<file path="src/rtl/sprite_pkg.sv">
// Shared constants, colours and plotter state type for the player sprite path.
package sprite_pkg;

  localparam int unsigned SCREEN_W = 160;
  localparam int unsigned SCREEN_H = 120;

  localparam logic [2:0] BLACK = 3'b000;
  localparam logic [2:0] WHITE = 3'b111;

  localparam logic [6:0] PLAYER_Y  = 7'd99;
  localparam logic [7:0] PLAYER_X0 = 8'd14;
  localparam logic [7:0] PLAYER_X1 = 8'd54;
  localparam logic [7:0] PLAYER_X2 = 8'd94;
  localparam logic [7:0] PLAYER_X3 = 8'd134;

  typedef enum logic [1:0] {
    ST_IDLE,
    ST_PLOT,
    ST_DONE
  } plot_state_t;

  function automatic logic on_screen(input logic [8:0] sx, input logic [7:0] sy);
    return (sx < 9'(SCREEN_W)) && (sy < 8'(SCREEN_H));
  endfunction

endpackage

</file>
<file path="src/rtl/player_sprite_plotter_if.sv">
// Draw/erase request handshake between the movement control path and the plotter.
interface player_sprite_plotter_if;
  logic       req_valid;
  logic       req_ready;
  logic [7:0] req_x;
  logic [6:0] req_y;
  logic [2:0] req_colour;
  logic       req_erase;

  modport master (
    output req_valid, req_x, req_y, req_colour, req_erase,
    input  req_ready
  );

  modport slave (
    input  req_valid, req_x, req_y, req_colour, req_erase,
    output req_ready
  );
endinterface

</file>
<file path="src/rtl/player_sprite_mask.sv">
// Ship-shape lookup: 1 where the sprite cell (cx, cy) is part of the ship.
module player_sprite_mask (
  input  logic [3:0] cx,
  input  logic [3:0] cy,
  output logic       mask
);

  logic [15:0] row;

  // Bit n of a row is column n; the shape is left/right symmetric.
  always_comb begin
    row = '0;
    unique case (cy)
      4'd0:    row = 16'b0000000000110000;
      4'd1:    row = 16'b0000000000110000;
      4'd2:    row = 16'b0000000001111000;
      4'd3:    row = 16'b0000000001111000;
      4'd4:    row = 16'b0000000011111100;
      4'd5:    row = 16'b0000001011111101;
      4'd6:    row = 16'b0000001111111111;
      4'd7:    row = 16'b0000001111111111;
      4'd8:    row = 16'b0000001110110111;
      4'd9:    row = 16'b0000001100000011;
      default: row = '0;
    endcase
  end

  assign mask = row[cx];

endmodule

</file>
<file path="src/rtl/player_sprite_plotter.sv">
// Scans one SPR_W x SPR_H sprite block out to the VGA plot port per request.
// Optional ship-shape masking when PLAYER_SPRITE_MASK_EN is defined.
module player_sprite_plotter
  import sprite_pkg::*;
#(
  parameter int unsigned SPR_W = 10,
  parameter int unsigned SPR_H = 10
) (
  input  logic                   clock,
  input  logic                   reset,
  player_sprite_plotter_if.slave req,
  output logic [7:0]             vga_x,
  output logic [6:0]             vga_y,
  output logic [2:0]             vga_colour,
  output logic                   vga_plot,
  output logic                   busy,
  output logic                   done
);

  localparam logic [3:0] LAST_X = 4'(SPR_W - 1);
  localparam logic [3:0] LAST_Y = 4'(SPR_H - 1);

  plot_state_t state;
  logic [7:0]  x0;
  logic [6:0]  y0;
  logic [2:0]  col;
  logic [3:0]  cx, cy;

  logic [3:0]  nx, ny;
  logic [7:0]  bx;
  logic [6:0]  by;
  logic [2:0]  bc;
  logic [8:0]  sum_x;
  logic [7:0]  sum_y;
  logic        mask_bit;
  logic        pix_on;

  assign req.req_ready = (state == ST_IDLE) && !reset;
  assign busy          = (state != ST_IDLE);

  // Next pixel to register: in IDLE it is pixel 0 of the incoming request,
  // so the first pixel appears on the cycle right after acceptance.
  always_comb begin
    nx = '0;
    ny = '0;
    bx = x0;
    by = y0;
    bc = col;
    if (state == ST_IDLE) begin
      bx = req.req_x;
      by = req.req_y;
      bc = req.req_erase ? BLACK : req.req_colour;
    end else if (cx == LAST_X) begin
      ny = cy + 4'd1;
    end else begin
      nx = cx + 4'd1;
      ny = cy;
    end
    sum_x  = {1'b0, bx} + {5'b0, nx};
    sum_y  = {1'b0, by} + {4'b0, ny};
    pix_on = on_screen(sum_x, sum_y) && mask_bit;
  end

`ifdef PLAYER_SPRITE_MASK_EN
  player_sprite_mask u_mask (
    .cx   (nx),
    .cy   (ny),
    .mask (mask_bit)
  );
`else
  assign mask_bit = 1'b1;
`endif

  always_ff @(posedge clock) begin
    if (reset) begin
      state      <= ST_IDLE;
      x0         <= '0;
      y0         <= '0;
      col        <= '0;
      cx         <= '0;
      cy         <= '0;
      vga_x      <= '0;
      vga_y      <= '0;
      vga_colour <= '0;
      vga_plot   <= 1'b0;
      done       <= 1'b0;
    end else begin
      unique case (state)
        ST_IDLE: begin
          done     <= 1'b0;
          vga_plot <= 1'b0;
          if (req.req_valid) begin
            x0         <= bx;
            y0         <= by;
            col        <= bc;
            cx         <= nx;
            cy         <= ny;
            vga_x      <= sum_x[7:0];
            vga_y      <= sum_y[6:0];
            vga_colour <= bc;
            vga_plot   <= pix_on;
            state      <= ST_PLOT;
          end
        end
        ST_PLOT: begin
          if (cx == LAST_X && cy == LAST_Y) begin
            cx       <= '0;
            cy       <= '0;
            vga_plot <= 1'b0;
            done     <= 1'b1;
            state    <= ST_DONE;
          end else begin
            cx         <= nx;
            cy         <= ny;
            vga_x      <= sum_x[7:0];
            vga_y      <= sum_y[6:0];
            vga_colour <= bc;
            vga_plot   <= pix_on;
          end
        end
        ST_DONE: begin
          done  <= 1'b0;
          state <= ST_IDLE;
        end
        default: state <= ST_IDLE;
      endcase
    end
  end

endmodule
</file>
<file path="src/flat_wrapper.sv">
// flat-port wrapper written by rule: the top's interface ports become plain ports
module player_sprite_plotter_flat import sprite_pkg::*;
#(
  parameter int unsigned SPR_W = 10,
  parameter int unsigned SPR_H = 10
)
  (clock, reset, vga_x, vga_y, vga_colour, vga_plot, busy, done, req_req_valid, req_req_x, req_req_y, req_req_colour, req_req_erase, req_req_ready);
  player_sprite_plotter_if req_i ();
  input  logic clock;
  input  logic reset;
  output logic [7:0] vga_x;
  output logic [6:0] vga_y;
  output logic [2:0] vga_colour;
  output logic vga_plot;
  output logic busy;
  output logic done;
  input wire logic [$bits(req_i.req_valid)-1:0] req_req_valid;
  input wire logic [$bits(req_i.req_x)-1:0] req_req_x;
  input wire logic [$bits(req_i.req_y)-1:0] req_req_y;
  input wire logic [$bits(req_i.req_colour)-1:0] req_req_colour;
  input wire logic [$bits(req_i.req_erase)-1:0] req_req_erase;
  output wire logic [$bits(req_i.req_ready)-1:0] req_req_ready;
  assign req_i.req_valid = req_req_valid;
  assign req_i.req_x = req_req_x;
  assign req_i.req_y = req_req_y;
  assign req_i.req_colour = req_req_colour;
  assign req_i.req_erase = req_req_erase;
  assign req_req_ready = req_i.req_ready;
  player_sprite_plotter #(.SPR_W(SPR_W), .SPR_H(SPR_H)) u_core (.clock(clock), .reset(reset), .req(req_i), .vga_x(vga_x), .vga_y(vga_y), .vga_colour(vga_colour), .vga_plot(vga_plot), .busy(busy), .done(done));
endmodule
</file>
<file path="config.mk">
export PLATFORM = asap7
export DESIGN_NAME = player_sprite_plotter_flat
export DESIGN_NICKNAME = d
export VERILOG_FILES = /design/src/rtl/sprite_pkg.sv /design/src/rtl/player_sprite_plotter_if.sv /design/src/rtl/player_sprite_mask.sv /design/src/rtl/player_sprite_plotter.sv /design/src/flat_wrapper.sv
export SDC_FILE = /design/constraint.sdc
export NUM_CORES = 1
export LEC_CHECK = 0
export BUFFER_PORTS_ARGS = -buffer_cell BUFx2_ASAP7_75t_R
export CORE_AREA = 1.5 1.5 10.8 11
export CORNER = BC
export CTS_CLUSTER_DIAMETER = 10
export DETAILED_ROUTE_END_ITERATION = 8
export DIE_AREA = 0 0 12.3 12.5
export PLACE_DENSITY = 0.69
export SETUP_SLACK_MARGIN = 20.0
export SLEW_MARGIN = 0
export SYNTH_ARGS = -nofsm -noshare
export SYNTH_HDL_FRONTEND = slang
export SYNTH_HIERARCHICAL = 1
export SYNTH_MINIMUM_KEEP_SIZE = 0
export SYNTH_SLANG_ARGS = --single-unit
</file>
<file path="constraint.sdc">
# times in ps, capacitances in fF
create_clock -name clock -period 671 [get_ports clock]
set_input_delay 67.1 -clock clock [delete_from_list [all_inputs] [get_ports clock]]
set_output_delay 67.1 -clock clock [all_outputs]
set_load 1 [all_outputs]
</file>
* After elaboration in Yosys (flattened, before gate mapping)
Index checks and enable logic that the tools add are counted.
** Word-level totals
- Output and inout port bits :: 22
- Register bits after elaboration :: 48
** Operators by class
- $lt $le $gt $ge :: 2
- Reductions and logical operators :: 14
- Equal/unequal tests :: 7
- Muxes and demuxes :: 31
- Add/sub/neg operators :: 4
** Operators by type and width (count)
- $mux W4 :: 8
- $mux W8 :: 3
- $mux W7 :: 3
- $pmux W4 S2 :: 2
- $pmux W8 S2 :: 1
- $pmux W7 S2 :: 1
- $mux W3 :: 4
- $add A8 B4 Y9 :: 1
- $lt A9 B8 Y1 const B :: 1
- $add A4 B1 Y4 const B :: 2
- $add A7 B4 Y8 :: 1
- $eq A4 B4 Y1 const B :: 2
- $lt A8 B7 Y1 const B :: 1
- $reduce_and A2 Y1 :: 4
- $pmux W3 S2 :: 1
- $reduce_bool A2 Y1 :: 3
- $mux W2 :: 2
- $ne A2 B2 Y1 const B :: 2
- $pmux W1 S2 :: 2
- $pmux W2 S2 :: 1
- $logic_and A1 B1 Y1 :: 3
- $mux W1 :: 3
- $reduce_and A3 Y1 :: 1
- $eq A2 B1 Y1 const B :: 1
- other kinds (5) :: 5

* Longest topological paths before layout
Gate-level depths: netlist of run 1.
- Depth in word-level cells :: 8
- Depth in mapped cells :: 15
- Gate-level depth less buffers :: 14

* Worst setup path before layout of run 1
No wires, ideal clock.
- Path kind :: reg2reg
- Start point :: register u_core.state[1]
- End point :: register u_core.vga_plot
- Setup time :: 7.0 ps
- Path slack :: 345.4 ps
- Stages on the path, launching flop included :: 16
- Path buffers :: 3
- Arrival time :: 318.6 ps
- Path through :: DFFHQNx1 > BUFx3 > AND2x4 > INVx5 > BUFx3 > BUFx2 > NOR2x1 > AO21x1 > MAJx2 > OAI21x1 > FAx1 > OR2x2 > OA21x2 > OA21x2 > AO33x2 > AO21x2
** Between the ends
- Cells in the longest elaborated chain, start to end :: 7
** Ends and longest elaborated chain
- from (decl) :: RTL line player_sprite_plotter.sv:23 : plot_state_t state;
- from (signal assigned) :: RTL line player_sprite_plotter.sv:76 : state <= ST_IDLE;
- from (signal assigned) :: RTL line player_sprite_plotter.sv:102 : state <= ST_PLOT;
- from (signal assigned) :: RTL line player_sprite_plotter.sv:111 : state <= ST_DONE;
- $logic_not A2 Y1 :: RTL line player_sprite_plotter.sv:49, player_sprite_plotter.sv:88
- $mux W8 (tied with other cells) :: RTL line player_sprite_plotter.sv:49 : if (state == ST_IDLE) begin
- $add A8 B4 Y9 / $add A7 B4 Y8 (equally long branches) :: RTL line player_sprite_plotter.sv:59, player_sprite_plotter.sv:60
- $lt A9 B8 Y1 / $lt A8 B7 Y1 (equally long branches) :: RTL line sprite_pkg.sv:23 : return (sx < 9'(SCREEN_W)) && (sy < 8'(SCREEN_H));
- $logic_and A1 B1 Y1 :: RTL line sprite_pkg.sv:23
- $mux W1 (on tied branches) :: RTL line player_sprite_plotter.sv:106, player_sprite_plotter.sv:92
- $pmux W1 S2 :: RTL line player_sprite_plotter.sv:88 : unique case (state)
- to (signal assigned) :: RTL line player_sprite_plotter.sv:101 : vga_plot <= pix_on;
- to (signal assigned) :: RTL line player_sprite_plotter.sv:118 : vga_plot <= pix_on;
- to (decl) :: RTL line player_sprite_plotter.sv:15 : output logic vga_plot,
Several ways; a longest one is shown, not always the timed one.
A chain may end at the register's enable or synchronous reset.

* Final worst setup path of run 1
Same ends and word-level chain as after synthesis.

==> impl_metrics.ini, run 1 <==
[clocking]
cts.reportedPaths.clkPinSlew_ps = 34
cts_resized = 0
clock-sinks = 48
clk_latency_ps = 42
h-tree-depth = 2
cts.hold.buffers_added = 0
cts_setup_buffers = 0
cts_max_path_buffers = 2
cts_tree = done
root_buffer = BUFx2
cts_buffers = 5

[sta]
finalCritPeriodShare = 0.562
fmax_ghz = 2.65
maxSlewViolCount = 0
finalCriticalPeriod_ps = 377
skew_ps = 4.64
tightest_slew_ps = 227
rsz0062_at_grt = no
hold_viol_final = 0
setup_tns_ps = 0
slew_headroom = 0.292
setup_violations = 0

[layout]
drive_gt1_frac = 0.358
final_cell_mix = BUFx2, DFFHQNx1, INVx1
antenna_cells = 0
area_growth_pct = 9.20
layout.nets = 397

[grt]
grt_pass1_vias = 2699
grt.overflow.total = 0
grt_max_degree = 39
grtUsageTotal = 0.0636
grt_pass1_wl_mm = 1.28

[pwr]
peakVddDrop_uv = 1310
p_leak_nw = 27.6
p_sw_uw = 81.6
power_frac_clock = 0.200
p_total_uw = 255
power_density_nw_per_um2 = 5550
p_comb_frac = 0.299
p_int_uw = 174
power_frac_seq = 0.501
switching_share = 0.320

[job]
max_cap_viol_count = 0

[drt]
wl_per_cell_um = 1.83
firstDrtPassIters = 4
wl_um = 805
drc = 0
via_per_inst = 6.82
dr_total_vias = 2999
drt-initial-drc-count = 105
detail-route-antenna-nets = 0

[synth]
yosys_warnings = 33
synth_xor_area_frac = 0.0505
netlist_top_cells_area = DFFHQNx1, OA211x2, NAND2x1, AO21x1, INVx1
synth.top_cell.area_share = 0.332
ys_seq_elements = 48
synth.avg_cell_area_um2 = 0.122
synth_nets = 370
synth_cells = 345
ys.flop_type = DFFHQNx1
postSynth.asyncResetShare = 0
yosys.cell_types.count = 37
synth_top_cell_by_area = DFFHQNx1
synth_fa_ha_area_frac = 0.0176
synth_area_um2 = 42.1
synth_comb_area_leader = compound AO/OA/AOI/OAI gates
synth_compound_area_frac = 0.283
seq_area_frac_synth = 0.332
yosys.area_share.simple = 0.225

[setup_path]
crit_path_max_fanout = 38
cp_slowest_cell = NAND2x1
crit_chain = AND2x4 > NAND2x1 > NAND2x1 > AND2x2 > OA21x2 > AO33x2 > AO21x2
crit_required_ps = 709
rrSetupSlack_ps = 294
startpoint_type = flop
cp_common_cell = NAND2x1
crit_type = flop to flop
critical-path-max-stage-delay_ps = 89
cp_top_family = simple AND/OR/NAND/NOR gates
crit_buf_inv = 0
cp-end-kind = flop
worstPathArrival_ps = 415

[floorplan]
initial_core_util = 0.494
fp.coreArea_um2 = 85.3
die_w_um = 12.3
core.rowCount = 34
pin_count = 44
die_h_um = 12.5
die_area_um2 = 154

[place]
globalplace.congestion = 0.542
port-buffer-count = 43
post-dp-hpwl_um = 589

[status]
outcome = complete, no violations

[worst_hold_path]
hold_class = flop to flop
==> sequential cells by signal (all words and copies together), names as in the netlist <==
signal             cells
u_core/col             3
u_core/y0              7
u_core/vga_plot        1
u_core/cx              4
u_core/x0              8
u_core/vga_y           7
u_core/state           2
u_core/vga_colour      3
u_core/vga_x           8
u_core/done            1
u_core/cy              4
==> through the flow <==
stage,hold WS (ps),cells,instance area (um^2),setup WS (ps),util
global route,39.7,440,46.0,276,0.540
detailed placement,40.5,433,45.4,305,0.533
CTS,42.3,440,46.0,305,0.540
global placement,40.2,433,45.4,307,0.533
finish,42.2,440,46.0,294,0.540
floorplan,39.0,345,42.1,345,-
==> cell families after synthesis <==
kind of cell             after synthesis
AO/OA/AOI/OAI                        109
XOR/XNOR                              13
adder cells (fa/ha/maj)                4
buffers and inverters                 68
flip-flops                            48
AND/OR/NAND/NOR                      103
==> synthesized netlist by cell type, drive strengths merged, types with 2 or more instances <==
cell,instances
AND2,14
AND3,7
AND5,2
AO21,38
AO221,2
AOI21,8
AOI211,4
BUF,23
DFFHQN,48
FA,3
INV,45
NAND2,38
NAND3,2
NOR2,15
OA21,10
OA211,36
OAI21,6
OAI22,2
OR2,4
OR3,18
OR5,2
XNOR2,10
XOR2,3
==> area by class of cell <==
type                       instances  area [um^2]
multi-input combinational        229         24.3
tap                               68         1.98
fill                             493         39.2
clock inverter                     1        0.102
clock buffer                       6        0.481
inverter                          45         2.04
timing repair buffer              43         3.13
sequential                        48         14.0
==> worst paths after layout <==
| path | start | end | cells past startpoint |
|---|---|---|---|
| setup reg to reg | u_core/state[1] | u_core/vga_plot | 7 |
| hold reg to reg | u_core/vga_colour[0] | u_core/vga_colour[0] | 1 |
| setup / recovery | u_core/state[1] | u_core/vga_plot | 7 |
| hold / removal | u_core/vga_colour[0] | u_core/vga_colour[0] | 1 |
==> worst register-to-register path, stage by stage (launching register included) <==
cell	delay, ps
DFFHQNx1	63
AND2x4	38
NAND2x1	100
NAND2x1	87
AND2x2	32
OA21x2	18
AO33x2	21
AO21x2	13
==> power groups by stage <==
| stage | registers, mW | logic, mW | clock network, mW |
|---|---|---|---|
| after floorplan | 0.130 | 0.0651 | 0 |
| after global placement | 0.132 | 0.0760 | 0 |
| after detailed placement | 0.132 | 0.0763 | 0 |
| after CTS | 0.128 | 0.0766 | 0.0522 |
| after global routing | 0.129 | 0.0801 | 0.0551 |
| final | 0.128 | 0.0763 | 0.0510 |
==> routing by layer <==
metal	wire length, um	GRT usage
M2	343	0.149
M3	375	0.124
M4	61	0.0188
M5	26	0.0158
M6	0	0
M7	0	0
No activity file was read; power rests on OpenSTA's default activity.
==> run 2: changes to the inputs <==
--- a/config.mk
+++ b/config.mk
@@ -5,13 +5,14 @@
 export SDC_FILE = /design/constraint.sdc
 export NUM_CORES = 1
 export LEC_CHECK = 0
+export ABC_AREA = 1
 export BUFFER_PORTS_ARGS = -buffer_cell BUFx2_ASAP7_75t_R
-export CORE_AREA = 1.5 1.5 10.8 11
+export CORE_AREA = 1.5 1.5 10.9 11.1
 export CORNER = BC
 export CTS_CLUSTER_DIAMETER = 10
 export DETAILED_ROUTE_END_ITERATION = 8
-export DIE_AREA = 0 0 12.3 12.5
-export PLACE_DENSITY = 0.69
+export DIE_AREA = 0 0 12.4 12.6
+export PLACE_DENSITY = 0.71
 export SETUP_SLACK_MARGIN = 20.0
 export SLEW_MARGIN = 0
 export SYNTH_ARGS = -nofsm -noshare
==> constraint.sdc (replaced) <==
# times in ps, capacitances in fF
create_clock -name clock -period 305 [get_ports clock]
set_input_delay 30.5 -clock clock [delete_from_list [all_inputs] [get_ports clock]]
set_output_delay 30.5 -clock clock [all_outputs]
set_load 1 [all_outputs]
==> impl_metrics.ini, run 2 <==
[grt]
grt_pass1_vias = 2895
grtUsageTotal = 0.0660
grt_max_degree = 28
grt.overflow.total = 0
grt_pass1_wl_mm = 1.36

[place]
globalplace.congestion = 0.538
post-place-cells = 465
port-buffer-count = 43
placed_area_um2 = 47.7
post-dp-hpwl_um = 629

[clocking]
cts_buffers = 5
cts_tree = done
cts.reportedPaths.clkPinSlew_ps = 34
clock-sinks = 48
cts.hold.buffers_added = 0
clk_latency_ps = 42
root_buffer = BUFx2
cts_max_path_buffers = 2
h-tree-depth = 2

[drt]
wl_um = 833
detail-route-antenna-nets = 0
wl_per_cell_um = 1.70
firstDrtPassIters = 4
dr_total_vias = 3031
drt-initial-drc-count = 37
via_per_inst = 6.17
drc = 0

[setup_path]
cp-end-kind = flop
startpoint_type = flop
cp_top_family = simple AND/OR/NAND/NOR gates
startpoint = u_core/state[0]
critical-path-max-stage-delay_ps = 51
crit_path_max_fanout = 6
crit_chain = NAND2x2 > NOR2x1 > INVx1 > OA21x2 > INVx1 > MAJx2 > MAJx2 > FAx1 > INVx1 > NAND2x2 > NOR2x2 > NAND2x2 > XOR2x1 > OAI21x1 > AOI21x1 > OAI21x1 > AOI21x1
crit_required_ps = 335
worstPathArrival_ps = 329
crit_buf_inv = 3
crit_type = flop to flop
reg2reg_from = u_core/state[0]
cp_slowest_cell = DFFHQNx2

[sta]
tightest_slew_ps = 96.8
maxSlewViolCount = 0
hold_viol_final = 0
slew_headroom = 0.697
setup_violations = 0
finalCriticalPeriod_ps = 299
finalCritPeriodShare = 0.979
rsz0062_at_grt = yes
fmax_ghz = 3.35
skew_ps = 4.43

[synth]
synth_xor_area_frac = 0.0380
netlist_top_cells_area = DFFHQNx1, OA21x2, NOR2x1, AOI21x1, NAND2x1
synth_top_cell_by_area = DFFHQNx1
yosys_warnings = 33
synth_area_um2 = 42.6
ys_seq_elements = 48
synth_comb_area_leader = compound AO/OA/AOI/OAI gates
synth.avg_cell_area_um2 = 0.120
synth_commonest_cells = INVx1, DFFHQNx1, OA21x2
seq_area_frac_synth = 0.329
yosys.cell_types.count = 32
yosys.area_share.simple = 0.220
synth_fa_ha_area_frac = 0.0205
ys.flop_type = DFFHQNx1
synth_compound_area_frac = 0.298
synth_cells = 355
synth_nets = 380
postSynth.asyncResetShare = 0
synth_most_common_cell = INVx1
synth.top_cell.area_share = 0.329

[layout]
area_growth_pct = 18.6
stdcell_count = 491
drive_gt1_frac = 0.420
antenna_cells = 0
final_common_cell = INVx1
reg_top3 = u_core/vga_x x8, u_core/x0 x8
layout.nets = 445
final_cell_area_um2 = 50.5
final_cell_mix = INVx1, BUFx2, DFFHQNx1

[worst_hold_path]
hold_path.startpoint = req_req_x[6]
hold_class = input pin to flop

[floorplan]
initial_core_util = 0.483
fp.coreArea_um2 = 88.3
die_area_um2 = 156
core.rowCount = 35
die_h_um = 12.6
pin_count = 44
die_w_um = 12.4

[pwr]
p_leak_nw = 30.8
power_density_nw_per_um2 = 11600
peakVddDrop_uv = 2870

[status]
outcome = complete, no violations

[job]
max_cap_viol_count = 0
-- run 2: changes by cell type after synthesis, sizes merged, moves of 7 or more --
cell | before | now
AND2 | 14 | 5
AO21 | 38 | 23
AOI21 | 8 | 23
BUF | 23 | 13
INV | 45 | 64
NOR2 | 15 | 37
OA21 | 10 | 43
OA211 | 36 | 11
OR3 | 18 | 0
XNOR2 | 10 | 0
XOR2 | 3 | 10
-- run 2: logic make-up after synthesis --
family                   after synthesis
AND/OR/NAND/NOR                       96
adder cells (fa/ha/maj)                5
AO/OA/AOI/OAI                        119
flip-flops                            48
XOR/XNOR                              10
buffers and inverters                 77
-- run 2: worst reg2reg max path, stage by stage, from the launching register on --
cell	delay, ps
DFFHQNx2	51
NAND2x2	22
NOR2x1	11
INVx1	7
OA21x2	19
INVx1	7
MAJx2	19
MAJx2	20
FAx1	15
INVx1	16
NAND2x2	15
NOR2x2	13
NAND2x2	13
XOR2x1	19
OAI21x1	10
AOI21x1	12
OAI21x1	10
AOI21x1	9
-- run 2: per-layer routing --
metal / track usage / vias to the layer above / routed length, um
M1: - / 1273 / -
M2: 0.157 / 1597 / 340
M5: 0.0144 / 0 / 22
M4: 0.0196 / 24 / 68
M6: 0 / 0 / 0
M7: 0 / - / 0
M3: 0.130 / 137 / 401
-- run 2: power by group --
group	switching [mW]	internal, mW	leakage (nW)	total (mW)
Combinational	0.0977	0.0921	22.5	0.190
Clock	0.0791	0.0400	0.440	0.119
Sequential	0.0125	0.264	7.87	0.276
Total	0.189	0.396	30.8	0.585
-- run 2: layout make-up --
| type | count | area [um^2] |
|---|---|---|
| tap | 70 | 2.04 |
| inverter | 64 | 2.99 |
| clock inverter | 1 | 0.0729 |
| sequential | 48 | 14.0 |
| fill | 497 | 37.8 |
| multi-input combinational | 230 | 24.8 |
| clock buffer | 7 | 0.598 |
| timing repair buffer | 71 | 6.02 |
-- run 2: final timing paths --
path                          end  slack, ps  cells past startpoint
setup reg to reg  u_core/vga_plot          6                     17
setup / recovery  u_core/vga_plot          6                     17
hold / removal       u_core/x0[6]          7                      2
hold reg to reg      u_core/x0[1]         37                      1
-- run 2: timing repair --
action                                  CTS  global route
gates cloned                              0             0
gates resized for setup                   4             9
setup buffers                             9             9
endpoints found under the setup margin    3             4
pin swaps                                 3             7
-- run 2: stage by stage --
stage	utilization	hold WS, ps	setup TNS (ps)	setup WS (ps)	total power, mW
2_1_floorplan	-	29.9	-9.93	-9.93	0.430
3_3_place_gp	0.540	35.7	0	8.64	0.461
3_5_place_dp	0.540	35.9	0	7.65	0.462
4_1_cts	0.559	6.11	0	6.49	0.581
5_1_grt	0.572	4.35	-5.09	-5.09	0.604
6_report	0.572	6.97	0	6.26	0.585
==> run 3: changes to the inputs <==
--- a/config.mk
+++ b/config.mk
@@ -7,12 +7,12 @@
 export LEC_CHECK = 0
 export ABC_AREA = 1
 export BUFFER_PORTS_ARGS = -buffer_cell BUFx2_ASAP7_75t_R
-export CORE_AREA = 1.5 1.5 10.9 11.1
+export CORE_AREA = 1.5 1.5 10.6 10.8
 export CORNER = BC
 export CTS_CLUSTER_DIAMETER = 10
 export DETAILED_ROUTE_END_ITERATION = 8
-export DIE_AREA = 0 0 12.4 12.6
-export PLACE_DENSITY = 0.71
+export DIE_AREA = 0 0 12.1 12.3
+export PLACE_DENSITY = 0.75
 export SETUP_SLACK_MARGIN = 20.0
 export SLEW_MARGIN = 0
 export SYNTH_ARGS = -nofsm -noshare
==> impl_metrics.ini, run 3 (synthesized netlist as in run 2, its figures left out) <==
[layout]
antenna_cells = 0
seq_area_um2 = 14.0
final_cell_mix = INVx1, BUFx2, DFFHQNx1
layout.nets = 444
drive_gt1_frac = 0.419
stdcell_count = 488
multi_input_area_um2 = 24.9
reg_top3 = u_core/vga_x x8, u_core/x0 x8
area_growth_pct = 18.5
fill_cells = 485
final_common_cell = INVx1

[sta]
holdWs_ps = 6.14
fin_ws_ps = 9.34
skew_ps = 4.51
finalCriticalPeriod_ps = 296
slew_headroom = 0.705
setup_violations = 0
rsz0062_at_grt = yes
finalCritPeriodShare = 0.969
maxSlewViolCount = 0
fmax_ghz = 3.38
tightest_slew_ps = 94.3
hold_viol_final = 0

[floorplan]
core.rowCount = 34
die_w_um = 12.1
die_area_um2 = 149
die_h_um = 12.3
fp.coreArea_um2 = 83.3
pin_count = 44
initial_core_util = 0.512

[setup_path]
cp_common_cell = INVx1
rrSetupSlack_ps = 9
crit_chain = NAND2x2 > NOR2x1 > INVx1 > OA21x2 > INVx1 > MAJx2 > MAJx2 > FAx1 > INVx1 > NAND2x2 > NOR2x2 > NAND2x1 > XOR2x1 > OAI21x1 > AOI21x1 > OAI21x1 > AOI21x1
cp-end-kind = flop
startpoint_type = flop
crit_type = flop to flop
crit_required_ps = 336
critical-path-max-stage-delay_ps = 52
worstPathArrival_ps = 327
crit_path_max_fanout = 5
crit_buf_inv = 3
reg2reg_to = u_core/vga_plot
cp_top_family = simple AND/OR/NAND/NOR gates
r2r_cells = 17
reg2reg_from = u_core/state[0]
cp_slowest_cell = DFFHQNx2

[drt]
detail-route-antenna-nets = 0
wl_m3_um = 416
dr_total_vias = 3135
m4_length_um = 69
wl_m2_um = 333
wl_per_cell_um = 1.73
drt-initial-drc-count = 81
drc = 0
wl_um = 842
via_per_inst = 6.42
firstDrtPassIters = 3

[pwr]
power_frac_clock = 0.203
p_comb_frac = 0.324
power_frac_seq = 0.473
switching_share = 0.332
p_total_uw = 586
p_leak_nw = 30.8
power_density_nw_per_um2 = 11600
peakVddDrop_uv = 3660
p_sw_uw = 194
p_int_uw = 391

[grt]
grt_pass1_wl_mm = 1.34
grtUsageTotal = 0.0683
grt.overflow.total = 0
grt_pass1_vias = 2858
grt_max_degree = 37

[clocking]
root_buffer = BUFx2
h-tree-depth = 2
cts_max_path_buffers = 2
clock-sinks = 48
cts.reportedPaths.clkPinSlew_ps = 35
cts_buffers = 5
cts_tree = done
cts.hold.buffers_added = 0
clk_latency_ps = 43

[status]
outcome = complete, no violations

[job]
max_cap_viol_count = 0

[place]
globalplace.congestion = 0.528
dp_slack_ps = 11.8
post-dp-hpwl_um = 623
port-buffer-count = 43
post-place-cells = 464

[worst_hold_path]
holdPathStages = 2
hold_class = input pin to flop
hold_path.startpoint = req_req_x[6]
hold_end = u_core/x0[6]
## run 3: worst max-delay path by stage
stage,endpoint,cells after the start,slack [ps],from
final,u_core/vga_plot,17,9,u_core/state[0]
after global routing,u_core/vga_plot,17,-2,u_core/state[0]
after CTS,u_core/vga_plot,17,8,u_core/state[0]
after floorplan,u_core/vga_plot,18,-10,u_core/state[0]
after global placement,u_core/vga_plot,15,15,u_core/cx[0]
after detailed placement,u_core/vga_plot,15,12,u_core/state[0]
## run 3: layout make-up
cell class                      instances  share of cell area
Multi-Input combinational cell        230               0.493
Sequential cell                        48               0.278
Timing Repair Buffer                   70               0.118
Inverter                               64              0.0589
Tap cell                               68              0.0393
Clock buffer                            6             0.00953
Clock inverter                          2             0.00346
## run 3: power by group through the flow
| stage | registers (mW) | logic (mW) | clock network, mW |
|---|---|---|---|
| after floorplan | 0.285 | 0.145 | 0 |
| after global placement | 0.285 | 0.175 | 0 |
| after detailed placement | 0.285 | 0.176 | 0 |
| after CTS | 0.277 | 0.179 | 0.120 |
| after global routing | 0.278 | 0.199 | 0.124 |
| final | 0.277 | 0.190 | 0.119 |
## run 3: what timing repair did
action                                  in CTS  in global routing
setup buffers                                1                 14
resized for setup                            4                 10
pin swaps                                    2                 10
endpoints found under the setup margin       2                  4
cloned                                       0                  1
## run 3: per-stage QoR
| step | setup TNS, ps | cell area, um^2 | util |
|---|---|---|---|
| final | 0 | 50.5 | 0.606 |
| after CTS | 0 | 48.5 | 0.582 |
| after floorplan | -9.93 | 42.9 | - |
| after detailed placement | 0 | 47.7 | 0.572 |
| after global placement | 0 | 47.7 | 0.572 |
| after global routing | -2.17 | 50.5 | 0.606 |
## run 3: metal layers
metal,share of wire,GRT usage
M4,0.082,0.0220
M7,0,0
M6,0,0
M5,0.026,0.0136
M2,0.40,0.154
M3,0.49,0.140
